[config.mk]
export PLATFORM = ihp-sg13g2
export DESIGN_NAME = cla_adder_pipe
export DESIGN_NICKNAME = d
export VERILOG_FILES = /design/src/rtl/cla_pkg.sv /design/src/rtl/cla_group.sv /design/src/rtl/cla_adder_pipe.sv
export SDC_FILE = /design/constraint.sdc
export NUM_CORES = 1
export LEC_CHECK = 0
export BUFFER_PORTS_ARGS = -buffer_cell sg13g2_buf_2
export CAP_MARGIN = 20
export CORE_MARGIN = 20
export CORE_UTILIZATION = 57
export CTS_CLUSTER_SIZE = 8
export DETAILED_ROUTE_END_ITERATION = 12
export PLACE_DENSITY = 0.81
export SYNTH_ARGS = -nofsm -noshare
export SYNTH_HDL_FRONTEND = slang
export SYNTH_HIERARCHICAL = 1
export SYNTH_SLANG_ARGS = --single-unit
[constraint.sdc]
create_clock -name clk -period 1.5 [get_ports clk]
set_input_delay 0 -clock clk [delete_from_list [all_inputs] [get_ports clk]]
set_output_delay 0 -clock clk [all_outputs]
set_load 0.02 [all_outputs]
[src/rtl/cla_pkg.sv]
`default_nettype none
// +----------------------------------------------------------------------------
// | Module   : cla_pkg
// | Brief    : Shared bit/group propagate-generate helpers for the pipelined CLA.
// | Revision : 1.0 - initial release
// +----------------------------------------------------------------------------
package cla_pkg;

  // Widest second-level lookahead supported (number of groups).
  localparam int MAX_GRP = 32;

  // Returns {p, g} for a single bit pair.
  function automatic logic [1:0] pg_bit(input logic a, input logic b);
    return {a ^ b, a & b};
  endfunction

  // Group carries from group P/G; result bit k is the carry into group k,
  // result bit n is the carry out of group n-1.
  function automatic logic [MAX_GRP:0] lookahead(
    input logic [MAX_GRP-1:0] grp_p,
    input logic [MAX_GRP-1:0] grp_g,
    input logic               cin
  );
    logic [MAX_GRP:0] c;
    c    = '0;
    c[0] = cin;
    for (int i = 0; i < MAX_GRP; i++) begin
      c[i+1] = grp_g[i] | (grp_p[i] & c[i]);
    end
    return c;
  endfunction

endpackage
`default_nettype wire

[src/rtl/cla_group.sv]
`default_nettype none
// +----------------------------------------------------------------------------
// | Module   : cla_group
// | Brief    : GROUP-bit lookahead cell: group P/G and flat per-bit carries.
// | Revision : 1.0 - initial release
// +----------------------------------------------------------------------------
module cla_group #(
  parameter int GROUP = 4
) (
  input  logic [GROUP-1:0] i_p,
  input  logic [GROUP-1:0] i_g,
  input  logic             i_cin,
  output logic             o_grp_p,
  output logic             o_grp_g,
  output logic [GROUP-1:0] o_carry
);

  // w_gen[i]: carry generated inside bits [i-1:0]; w_prop[i]: those bits all propagate.
  logic [GROUP:0] w_gen;
  logic [GROUP:0] w_prop;

  for (genvar i = 0; i <= GROUP; i++) begin : g_carry
    if (i == 0) begin : g_base
      assign w_gen[i]  = 1'b0;
      assign w_prop[i] = 1'b1;
    end else begin : g_terms
      logic [i-1:0] w_terms;
      for (genvar j = 0; j < i; j++) begin : g_term
        if (j == i - 1) begin : g_top
          assign w_terms[j] = i_g[j];
        end else begin : g_chain
          assign w_terms[j] = i_g[j] & (&i_p[i-1:j+1]);
        end
      end
      assign w_gen[i]  = |w_terms;
      assign w_prop[i] = &i_p[i-1:0];
    end
  end

  assign o_carry = w_gen[GROUP-1:0] | (w_prop[GROUP-1:0] & {GROUP{i_cin}});
  assign o_grp_g = w_gen[GROUP];
  assign o_grp_p = w_prop[GROUP];

endmodule
`default_nettype wire

[src/rtl/cla_adder_pipe.sv]
`default_nettype none
// +----------------------------------------------------------------------------
// | Module   : cla_adder_pipe
// | Brief    : 3-stage pipelined carry-lookahead adder/subtractor, valid/ready.
// | Revision : 1.0 - initial release
// +----------------------------------------------------------------------------
module cla_adder_pipe
  import cla_pkg::*;
#(
  parameter int WIDTH = 16,
  parameter int GROUP = 4
) (
  input  logic             clk,
  input  logic             rst_n,
  input  logic             in_valid,
  output logic             in_ready,
  input  logic [WIDTH-1:0] in_a,
  input  logic [WIDTH-1:0] in_b,
  input  logic             in_cin,
  input  logic             in_sub,
  output logic             out_valid,
  input  logic             out_ready,
  output logic [WIDTH-1:0] out_sum,
  output logic             out_cout,
  output logic             out_ovf
);

  localparam int NGRP = WIDTH / GROUP;

  if (((WIDTH % GROUP) != 0) || (GROUP < 2) || (GROUP > 8) || (NGRP >= MAX_GRP)) begin : g_bad_params
    $error("cla_adder_pipe: WIDTH must be a multiple of GROUP and GROUP must be 2..8");
  end

  // ---------------------------------------------------------------- handshake
  logic r_v1;
  logic r_v2;
  logic r_v3;
  logic w_adv1;
  logic w_adv2;
  logic w_adv3;

  // An empty stage always accepts, so bubbles collapse under backpressure.
  assign w_adv3    = ~r_v3 | out_ready;
  assign w_adv2    = ~r_v2 | w_adv3;
  assign w_adv1    = ~r_v1 | w_adv2;
  assign in_ready  = w_adv1;
  assign out_valid = r_v3;

  // ---------------------------------------------------------------- stage 1
  logic [WIDTH-1:0] w_b;
  logic [WIDTH-1:0] w_p;
  logic [WIDTH-1:0] w_g;
  logic             w_c0;
  logic [WIDTH-1:0] r_p1;
  logic [WIDTH-1:0] r_g1;
  logic             r_c01;

  assign w_b  = in_b ^ {WIDTH{in_sub}};
  assign w_c0 = in_sub | in_cin;

  for (genvar i = 0; i < WIDTH; i++) begin : g_bit
    assign {w_p[i], w_g[i]} = pg_bit(in_a[i], w_b[i]);
  end

  always_ff @(posedge clk or negedge rst_n) begin
    if (!rst_n) begin
      r_v1  <= 1'b0;
      r_p1  <= '0;
      r_g1  <= '0;
      r_c01 <= 1'b0;
    end else if (w_adv1) begin
      r_v1 <= in_valid;
      if (in_valid) begin
        r_p1  <= w_p;
        r_g1  <= w_g;
        r_c01 <= w_c0;
      end
    end
  end

  // ---------------------------------------------------------------- stage 2
  logic [NGRP-1:0]    w_gp;
  logic [NGRP-1:0]    w_gg;
  logic [WIDTH-1:0]   w_s2_carry_unused;
  logic [MAX_GRP-1:0] w_gp_ext;
  logic [MAX_GRP-1:0] w_gg_ext;
  logic [MAX_GRP:0]   w_la;
  logic               w_la_unused;
  logic [NGRP:0]      w_gc;
  logic [WIDTH-1:0]   r_p2;
  logic [WIDTH-1:0]   r_g2;
  logic [NGRP:0]      r_gc2;

  for (genvar k = 0; k < NGRP; k++) begin : g_grp_pg
    cla_group #(.GROUP(GROUP)) u_grp (
      .i_p     (r_p1[k*GROUP +: GROUP]),
      .i_g     (r_g1[k*GROUP +: GROUP]),
      .i_cin   (1'b0),
      .o_grp_p (w_gp[k]),
      .o_grp_g (w_gg[k]),
      .o_carry (w_s2_carry_unused[k*GROUP +: GROUP])
    );
  end

  always_comb begin
    w_gp_ext           = '0;
    w_gg_ext           = '0;
    w_gp_ext[NGRP-1:0] = w_gp;
    w_gg_ext[NGRP-1:0] = w_gg;
  end

  assign w_la        = lookahead(w_gp_ext, w_gg_ext, r_c01);
  assign w_gc        = w_la[NGRP:0];
  assign w_la_unused = ^w_la[MAX_GRP:NGRP+1];

  always_ff @(posedge clk or negedge rst_n) begin
    if (!rst_n) begin
      r_v2  <= 1'b0;
      r_p2  <= '0;
      r_g2  <= '0;
      r_gc2 <= '0;
    end else if (w_adv2) begin
      r_v2 <= r_v1;
      if (r_v1) begin
        r_p2  <= r_p1;
        r_g2  <= r_g1;
        r_gc2 <= w_gc;
      end
    end
  end

  // ---------------------------------------------------------------- stage 3
  logic [WIDTH-1:0] w_carry;
  logic [NGRP-1:0]  w_s3_gp_unused;
  logic [NGRP-1:0]  w_s3_gg_unused;
  logic [WIDTH-1:0] w_sum;
  logic             w_cout;
  logic             w_ovf;
  logic [WIDTH-1:0] r_sum3;
  logic             r_cout3;
  logic             r_ovf3;

  // Same group cells, now seeded with the registered group carries.
  for (genvar k = 0; k < NGRP; k++) begin : g_grp_sum
    cla_group #(.GROUP(GROUP)) u_grp (
      .i_p     (r_p2[k*GROUP +: GROUP]),
      .i_g     (r_g2[k*GROUP +: GROUP]),
      .i_cin   (r_gc2[k]),
      .o_grp_p (w_s3_gp_unused[k]),
      .o_grp_g (w_s3_gg_unused[k]),
      .o_carry (w_carry[k*GROUP +: GROUP])
    );
  end

  assign w_sum  = r_p2 ^ w_carry;
  assign w_cout = r_gc2[NGRP];
  assign w_ovf  = w_carry[WIDTH-1] ^ w_cout;

  // Result registers load only with a valid beat, so out_* hold while idle.
  always_ff @(posedge clk or negedge rst_n) begin
    if (!rst_n) begin
      r_v3    <= 1'b0;
      r_sum3  <= '0;
      r_cout3 <= 1'b0;
      r_ovf3  <= 1'b0;
    end else if (w_adv3) begin
      r_v3 <= r_v2;
      if (r_v2) begin
        r_sum3  <= w_sum;
        r_cout3 <= w_cout;
        r_ovf3  <= w_ovf;
      end
    end
  end

  assign out_sum  = r_sum3;
  assign out_cout = r_cout3;
  assign out_ovf  = r_ovf3;

endmodule
`default_nettype wire

Word-level counts from Yosys, hierarchy flattened
Index checks and enable logic that the tools add are counted.

word-level totals
  flip-flop bits (word level) = 90
  input port bits = 38

operators by class
  bitwise logic cells = 82
  reductions and logical operators = 39

operators by type and width
  kind                 number
  1-bit AND            44
  16-bit bitwise XOR   2
  2-bit AND reduction  15
  3-bit AND reduction  8
  1-bit bitwise XOR    17
  4-bit AND            4
  4-bit bitwise OR     4
  4-bit AND reduction  4
  4-bit OR reduction   4
  3-bit OR reduction   4
  1-bit bitwise OR     8
  2-bit OR reduction   4
  1-bit inverter       3

Logic depth before layout (Yosys ltp)
Gate-level depths: netlist of run 1.

  word-level depth = 10
  gate-level depth with buffers = 6
  gate-level depth less buffers = 6

Modules after synthesis
The synthesis of run 1 kept the hierarchy.

by module, submodules not included
  module          cells an instance  instances  area each (um^2)
  cla_adder_pipe  332                1          7079.8
  cla_group       12                 8          117.9

Worst setup path before layout of run 1
OpenSTA, ideal clock, no wires.

  path type = reg2reg
  start = reg r_v3, in the netlist out_valid
  end = reg r_p1[2]
  cell stages (with the launch flop) = 7
  period minus slack after synthesis = 1012 ps
  library setup time = 127 ps
  setup slack = 488 ps
  data arrival time = 885 ps
  cell sequence = dfrbpq_1 nand3b_1 o21ai_1 buf_2 buf_2 nand2_1 o21ai_1

between the ends
  cells in the longest elaborated chain, start to end = 5

ends and longest elaborated chain
  element                        RTL line               source
  start, declared                cla_adder_pipe.sv:37   logic r_v3;
  start signal, assigned         cla_adder_pipe.sv:167  r_v3 <= r_v2;
  1-bit inverter                 cla_adder_pipe.sv:43   assign w_adv3 = ~r_v3 | out_ready;
  1-bit bitwise OR               cla_adder_pipe.sv:43
  1-bit bitwise OR               cla_adder_pipe.sv:44   assign w_adv2 = ~r_v2 | w_adv3;
  1-bit bitwise OR               cla_adder_pipe.sv:45   assign w_adv1 = ~r_v1 | w_adv2;
  2-bit AND reduction (no line)  --
  end signal, assigned           cla_adder_pipe.sv:74   r_p1 <= w_p;
  end, declared                  cla_adder_pipe.sv:54   logic [WIDTH-1:0] r_p1;

No other way between the ends.
A chain may end at the register's enable or synchronous reset.

Worst setup path in the final report of run 1
  start = reg r_v3, in the netlist out_valid
  end = reg r_g1[5]

between the ends
  cells in the longest elaborated chain, start to end = 5

ends and longest elaborated chain
  element                        RTL line              source
  1-bit inverter                 cla_adder_pipe.sv:43
  1-bit bitwise OR               cla_adder_pipe.sv:43
  1-bit bitwise OR               cla_adder_pipe.sv:44
  1-bit bitwise OR               cla_adder_pipe.sv:45
  2-bit AND reduction (no line)  --
  end signal, assigned           cla_adder_pipe.sv:75  r_g1 <= w_g;
  end, declared                  cla_adder_pipe.sv:55  logic [WIDTH-1:0] r_g1;

No other way between the ends.

==> metrics.md, run 1 <==
| Metric | Value |
|---|---|
| Routed WL | 12000 um |
| Post-DP HPWL | ~8800 um |
| CTS tree | done |
| Placeable Area | 0.0124 mm2 |
| Slew Limit Fails | 0 |
| Critical Path AT | 1450 ps |
| Pleak | 269 nW |
| Die Ht | 153 um |
| GRT Util Overall | 7.20% |
| # fillers | between 500 and 600 |
| Tap Cells | 0 |
| Setup TNS | 0 ps |
| Startpoint types | register |
| Largest net degree at the start of global routing | 17 |
| Fin nets | between 500 and 600 |
| Largest fanout on the critical path | 8 |
| CTS root buf | buf_4 |
| Placed cell areas | between 0.007 and 0.008 mm2 |
| Post-CTS Resized | 0 |
| Clock slew at reported path FFs | roughly 30 ps |
| Max-fanout violation count | 1 |
| Diodes inserted | 0 |
| CP required | 1700 ps |
| Failing checks | fanout limit |
| First-pass GRT wire length | 19400 um |
| H-tree levels | 4 |
| CTS Sinks | 87 |
| Die width | between 150 and 200 um |
| Syn Area/Cell | 19.6 um2 |
| Ratio of cells with drive above 1 in the final layout | 17.0% |
| RSZ-0062 raised after global routing | false |
| Post-route cell area | 0.00925 mm2 |
| Layout area overhead | 27.2% |
| Placed instance count | 450 |
| Reg area | between 0.004 and 0.005 mm2 |
| Pwr/cell area | 746 mW/mm2 |
| Vias | 2945 |
| Number of port buffers | 57 |
| Min Tclk post-route | 1260 ps |
| Synth Instances | around 370 |
| WL/cell | approximately 23 um |
| # rows | 29 |
| Overflow after GRT | 0 |
| Multi-input gate area | 0.00281 mm2 |
| Final Hold Violating Endpoints | 0 |
| TritonCTS Buffers | 17 |
| Fmax | 797 MHz |
| Post-synthesis net count | 409 |
| # IOs | 58 |
| RePlAce Congestion | around 0.5 |
| DRT antenna net count | 0 |
| YS warnings | 11 |
| Clock Path Buffers | 2 |
| Rel. slew slack | 89.8% |
| Final Setup Violations | 0 |
| DRC | 0 |
| MaxCap Viol Count | 0 |
| Status | finished, violations left |
| DR vias/cell | 5.58 |
| Crit. End Element | register |
| Min-delay worst type | primary input to register |
| CP Class | register to register |
| Maximum vdd drop | approximately 12 mV |
| Starting Density | 58.8% |
| Clk Latency, worst-skew pair | 340 ps |
| Tcrit/Tclk final | 83.7% |
| Initial antenna violation count | 0 |
| Vias in the first global route | 3123 |
| Slew @ Worst Pin | 255 ps |
| Syn Std Cell Area | about 0.0073 mm2 |
| Router iterations before antenna repair | 7 |
| Clock skew after layout | around 5.6 ps |
| DIE AREA | 0.0234 mm2 |
| Non-filler instance count after layout | ~530 |
| Iteration-0 DRC Markers | 97 |
-- flip-flops by register name (all words and copies together), names as in the netlist --
signal     cells
r_g2          12
out_valid      1
r_gc2          5
r_c01          1
out_ovf        1
r_p2          16
r_g1          16
out_sum       16
r_v2           1
out_cout       1
r_v1           1
r_p1          16
-- through the flow --
| stage | setup WS (ps) | hold WS, ps | power [mW] | util, % |
|---|---|---|---|---|
| 6_report | 245 | 26.7 | 6.90 | 74.8 |
| 5_1_grt | 143 | 33.1 | 7.20 | 74.8 |
| 4_1_cts | 272 | 15.4 | 6.95 | 74.8 |
| 3_5_place_dp | 291 | 186 | 5.47 | 64.4 |
| 3_3_place_gp | 391 | 178 | 5.41 | 64.4 |
| 2_1_floorplan | 489 | 96.8 | 5.00 | - |
-- worst max-delay path: stages, from the launching register on --
cell,delay (ps)
dfrbpq_1,200
nand3b_1,170
o21ai_1,190
buf_8,130
buf_1,110
buf_1,180
nand2_1,100
o21ai_1,50
-- report_power, final --
| group | internal [mW] | total, mW | switching (mW) |
|---|---|---|---|
| Combinational | 0.658 | 1.27 | 0.612 |
| Clock | 0.821 | 1.38 | 0.562 |
| Sequential | 3.95 | 4.25 | 0.304 |
-- what timing repair did --
| action | in CTS | in global routing |
|---|---|---|
| hold buffers | 52 | 0 |
| setup buffers | 0 | 0 |
| hold endpoints to repair | 40 | 0 |
-- routing by layer --
| metal | up-vias | wire length (um) | track usage, % |
|---|---|---|---|
| Metal5 | - | 0 | 0 |
| Metal3 | 47 | 5400 | 11.6 |
| Metal1 | 1625 | - | - |
| Metal4 | 0 | 216 | 0.0585 |
| Metal2 | 1273 | 6380 | 18.0 |
-- final timing paths --
check                       startpoint          end  slack (ps)  cells past startpoint
min                             in_sub     r_p1[15]          30                      4
min in group asynchronous        rst_n   out_sum[0]         280                      2
max reg2reg                  out_valid      r_g1[5]         240                      7
max in group asynchronous        rst_n      r_p1[5]         740                      4
min reg2reg                out_sum[13]  out_sum[13]         280                      2
max                          out_valid      r_g1[5]         240                      7
-- placed cells by master, fill, tap and decap left out, drive strengths merged --
master,count
nand2b,3
and4,4
inv,17
nor3,1
dlygate4sd3,52
dfrbpq,87
and2,1
buf,116
nand2,79
a21oi,18
nand3b,1
a21o,5
xor2,16
a221oi,1
or2,1
mux2,31
o21ai,62
xnor2,33
-- layout make-up --
class                           instances  share of cell area [%]
Clock inverter                          9                   0.530
Multi-Input combinational cell        256                    30.3
Clock buffer                           17                    4.24
Inverter                                8                   0.549
Sequential cell                        87                    46.1
Timing Repair Buffer                  151                    18.3
No activity file was read; power rests on OpenSTA's default activity.
==> run 2: changes to the inputs <==
==> constraint.sdc (replaced) <==
create_clock -name clk -period 1.2 [get_ports clk]
set_input_delay 0 -clock clk [delete_from_list [all_inputs] [get_ports clk]]
set_output_delay 0 -clock clk [all_outputs]
set_load 0.02 [all_outputs]
==> metrics.md, run 2 (same netlist as run 1, synthesis figures left out) <==
| Metric | Value |
|---|---|
| # rows | 29 |
| GRT busiest layer | Metal2 |
| Crit path from | out_valid |
| Min Hold Slack | 46.9 ps |
| Net Switching | 1.85 mW |
| MaxCap Viol Count | 0 |
| Vias | 3016 |
| Internal | 6.79 mW |
| CP dominant cell by count | buf_1 |
| Ratio of cells with drive above 1 in the final layout | 19.1% |
| Vias in the first global route | 3176 |
| Fmax | 888 MHz |
| DRT antenna net count | 0 |
| DIE AREA | about 0.023 mm2 |
| Status | finished, violations left |
| Top delay family on crit path | buffers and inverters |
| Tap Cells | 0 |
| Bufs and invs on worst path | 2 |
| Routed WL | about 12000 um |
| Most frequent cells in the layout | 87 x dfrbpq_1, 79 x nand2_1, 70 x buf_2 |
| DRC | 0 |
| Final Hold Violating Endpoints | 0 |
| Commonest non-fill, non-tap cell in the layout | dfrbpq_1 |
| Clk network pwr share | 20.1% |
| Min-delay worst type | primary input to register |
| HP Start | in_sub |
| Die width | 153 um |
| Max-fanout violation count | 1 |
| # IOs | 58 |
| TritonCTS Buffers | 17 |
| Starting Density | 58.8% |
| Pwr/cell area | 928 mW/mm2 |
| Largest net degree at the start of global routing | 17 |
| Fin nets | ~560 |
| # fillers | 486 |
| Metal4 Use GR | 0% |
| Diodes inserted | 0 |
| Crit. End Element | register |
| GRT Util Overall | 7.12% |
| Rel. slew slack | 90.9% |
| Overflow after GRT | 0 |
| Metal3 Resource Use GR | 11.5% |
| Switching share of power | between 20% and 30% |
| H-tree levels | 4 |
| Slowest stage cell on the critical path | dfrbpq_1 |
| Layout area overhead | 28.0% |
| Initial antenna violation count | 0 |
| RePlAce Congestion | 0.498 |
| Failing checks | fanout limit |
| Slew @ Worst Pin | roughly 230 ps |
| Final Setup Violations | 0 |
| Tcrit/Tclk final | 93.8% |
| Slew Limit Fails | 0 |
| Pleak | ~270 nW |
| Worst path max stage delay | 200 ps |
| WL/cell | 22.3 um |
| Power share of the sequential group | 61.4% |
| Tot Pwr | between 8 and 9 mW |
| CP required | 1410 ps |
| First-pass GRT wire length | roughly 19000 um |
| CTS tree | done |
| Clk Latency, worst-skew pair | between 300 and 400 ps |
| Router iterations before antenna repair | 4 |
| CTS Sinks | 87 |
| Post-DP HPWL | 8680 um |
| Number of port buffers | 57 |
| Clock slew at reported path FFs | roughly 30 ps |
| RSZ-0062 raised after global routing | false |
| DR vias/cell | 5.69 |
| Crit Reg-Reg Startpoint | out_valid |
| Min Tclk post-route | roughly 1100 ps |
| Cell chain of the critical path | nand3b_1 -> buf_1 -> nand2_1 -> buf_1 -> mux2_1 |
| Iteration-0 DRC Markers | about 150 |
| Placeable Area | 0.0124 mm2 |
| Largest fanout on the critical path | 8 |
| Clock skew after layout | 4.57 ps |
| Clock Path Buffers | 2 |
| Setup TNS | 0 ps |
| Startpoint types | register |
| CTS root buf | buf_4 |
| Maximum vdd drop | between 15 and 20 mV |
| CP Class | register to register |
| Critical Path AT | 1340 ps |
| Logic gate share of total power | 18.4% |
| Metal2 GRT Util | between 10% and 20% |
| Die Ht | 153 um |
==> run 2: cell types whose count changed in the layout (fill, tap and decap cells not counted) <==
cell and delta:
buf_1 -10, buf_2 +10, buf_8 +1, dlygate4sd3_1 +1
==> run 2: final timing paths <==
path / endpoint / slack, ps / cells after the start
setup / recovery: r_p2[0] / 70 / 5
hold / removal: r_p1[3] / 50 / 4
setup reg to reg: r_p2[0] / 70 / 5
hold reg to reg: out_sum[1] / 280 / 2
max in group asynchronous: r_gc2[1] / 360 / 5
min in group asynchronous: r_g1[15] / 280 / 2
==> run 2: metrics by stage <==
stage	instance area, um2	worst slack (ps)	util, %	cells
floorplan	7280	189	-	371
global placement	7990	127	64.6	449
detailed placement	7990	41.6	64.7	450
CTS	9300	27.6	75.2	529
global route	9310	3.43	75.3	530
finish	9310	74.2	75.3	530
==> run 2: timing repair <==
action                                 4_1_cts  5_1_grt
setup buffers                                0        1
hold buffers                                53        0
endpoints found under the hold margin       39        0
resized for setup                            0        1
setup endpoints to repair                    0        9
==> run 2: metal layers <==
layer   share of wire (%)  routed length, um  up-vias
Metal1                  -                  -     1627
Metal2                 52               6190     1344
Metal3                 45               5330       45
Metal4                2.6                308        0
Metal5                  0                  0        -
==> run 2: worst min-delay path, stage by stage <==
cell     delay, ps
buf_2          110
xor2_1         100
xnor2_1         80
o21ai_1         50
==> run 2: cell type report <==
cell class | instances | area (um2) | share of cell area [%]
multi-input cells | 256 | 2810 | 30.1
clock inverters | 9 | 49.0 | 0.526
clock buffers | 17 | 392 | 4.21
flip-flops and latches | 87 | 4260 | 45.8
repair buffers | 153 | 1750 | 18.8
inverters | 8 | 50.8 | 0.546
==> run 2: power groups by stage <==
| stage | registers [mW] | logic (mW) | clock network (mW) |
|---|---|---|---|
| after floorplan | 5.39 | 0.862 | 0 |
| after CTS | 5.32 | 1.60 | 1.76 |
| after global placement | 5.33 | 1.44 | 0 |
| after detailed placement | 5.36 | 1.47 | 0 |
| final | 5.31 | 1.59 | 1.74 |
| after global routing | 5.39 | 1.76 | 1.88 |
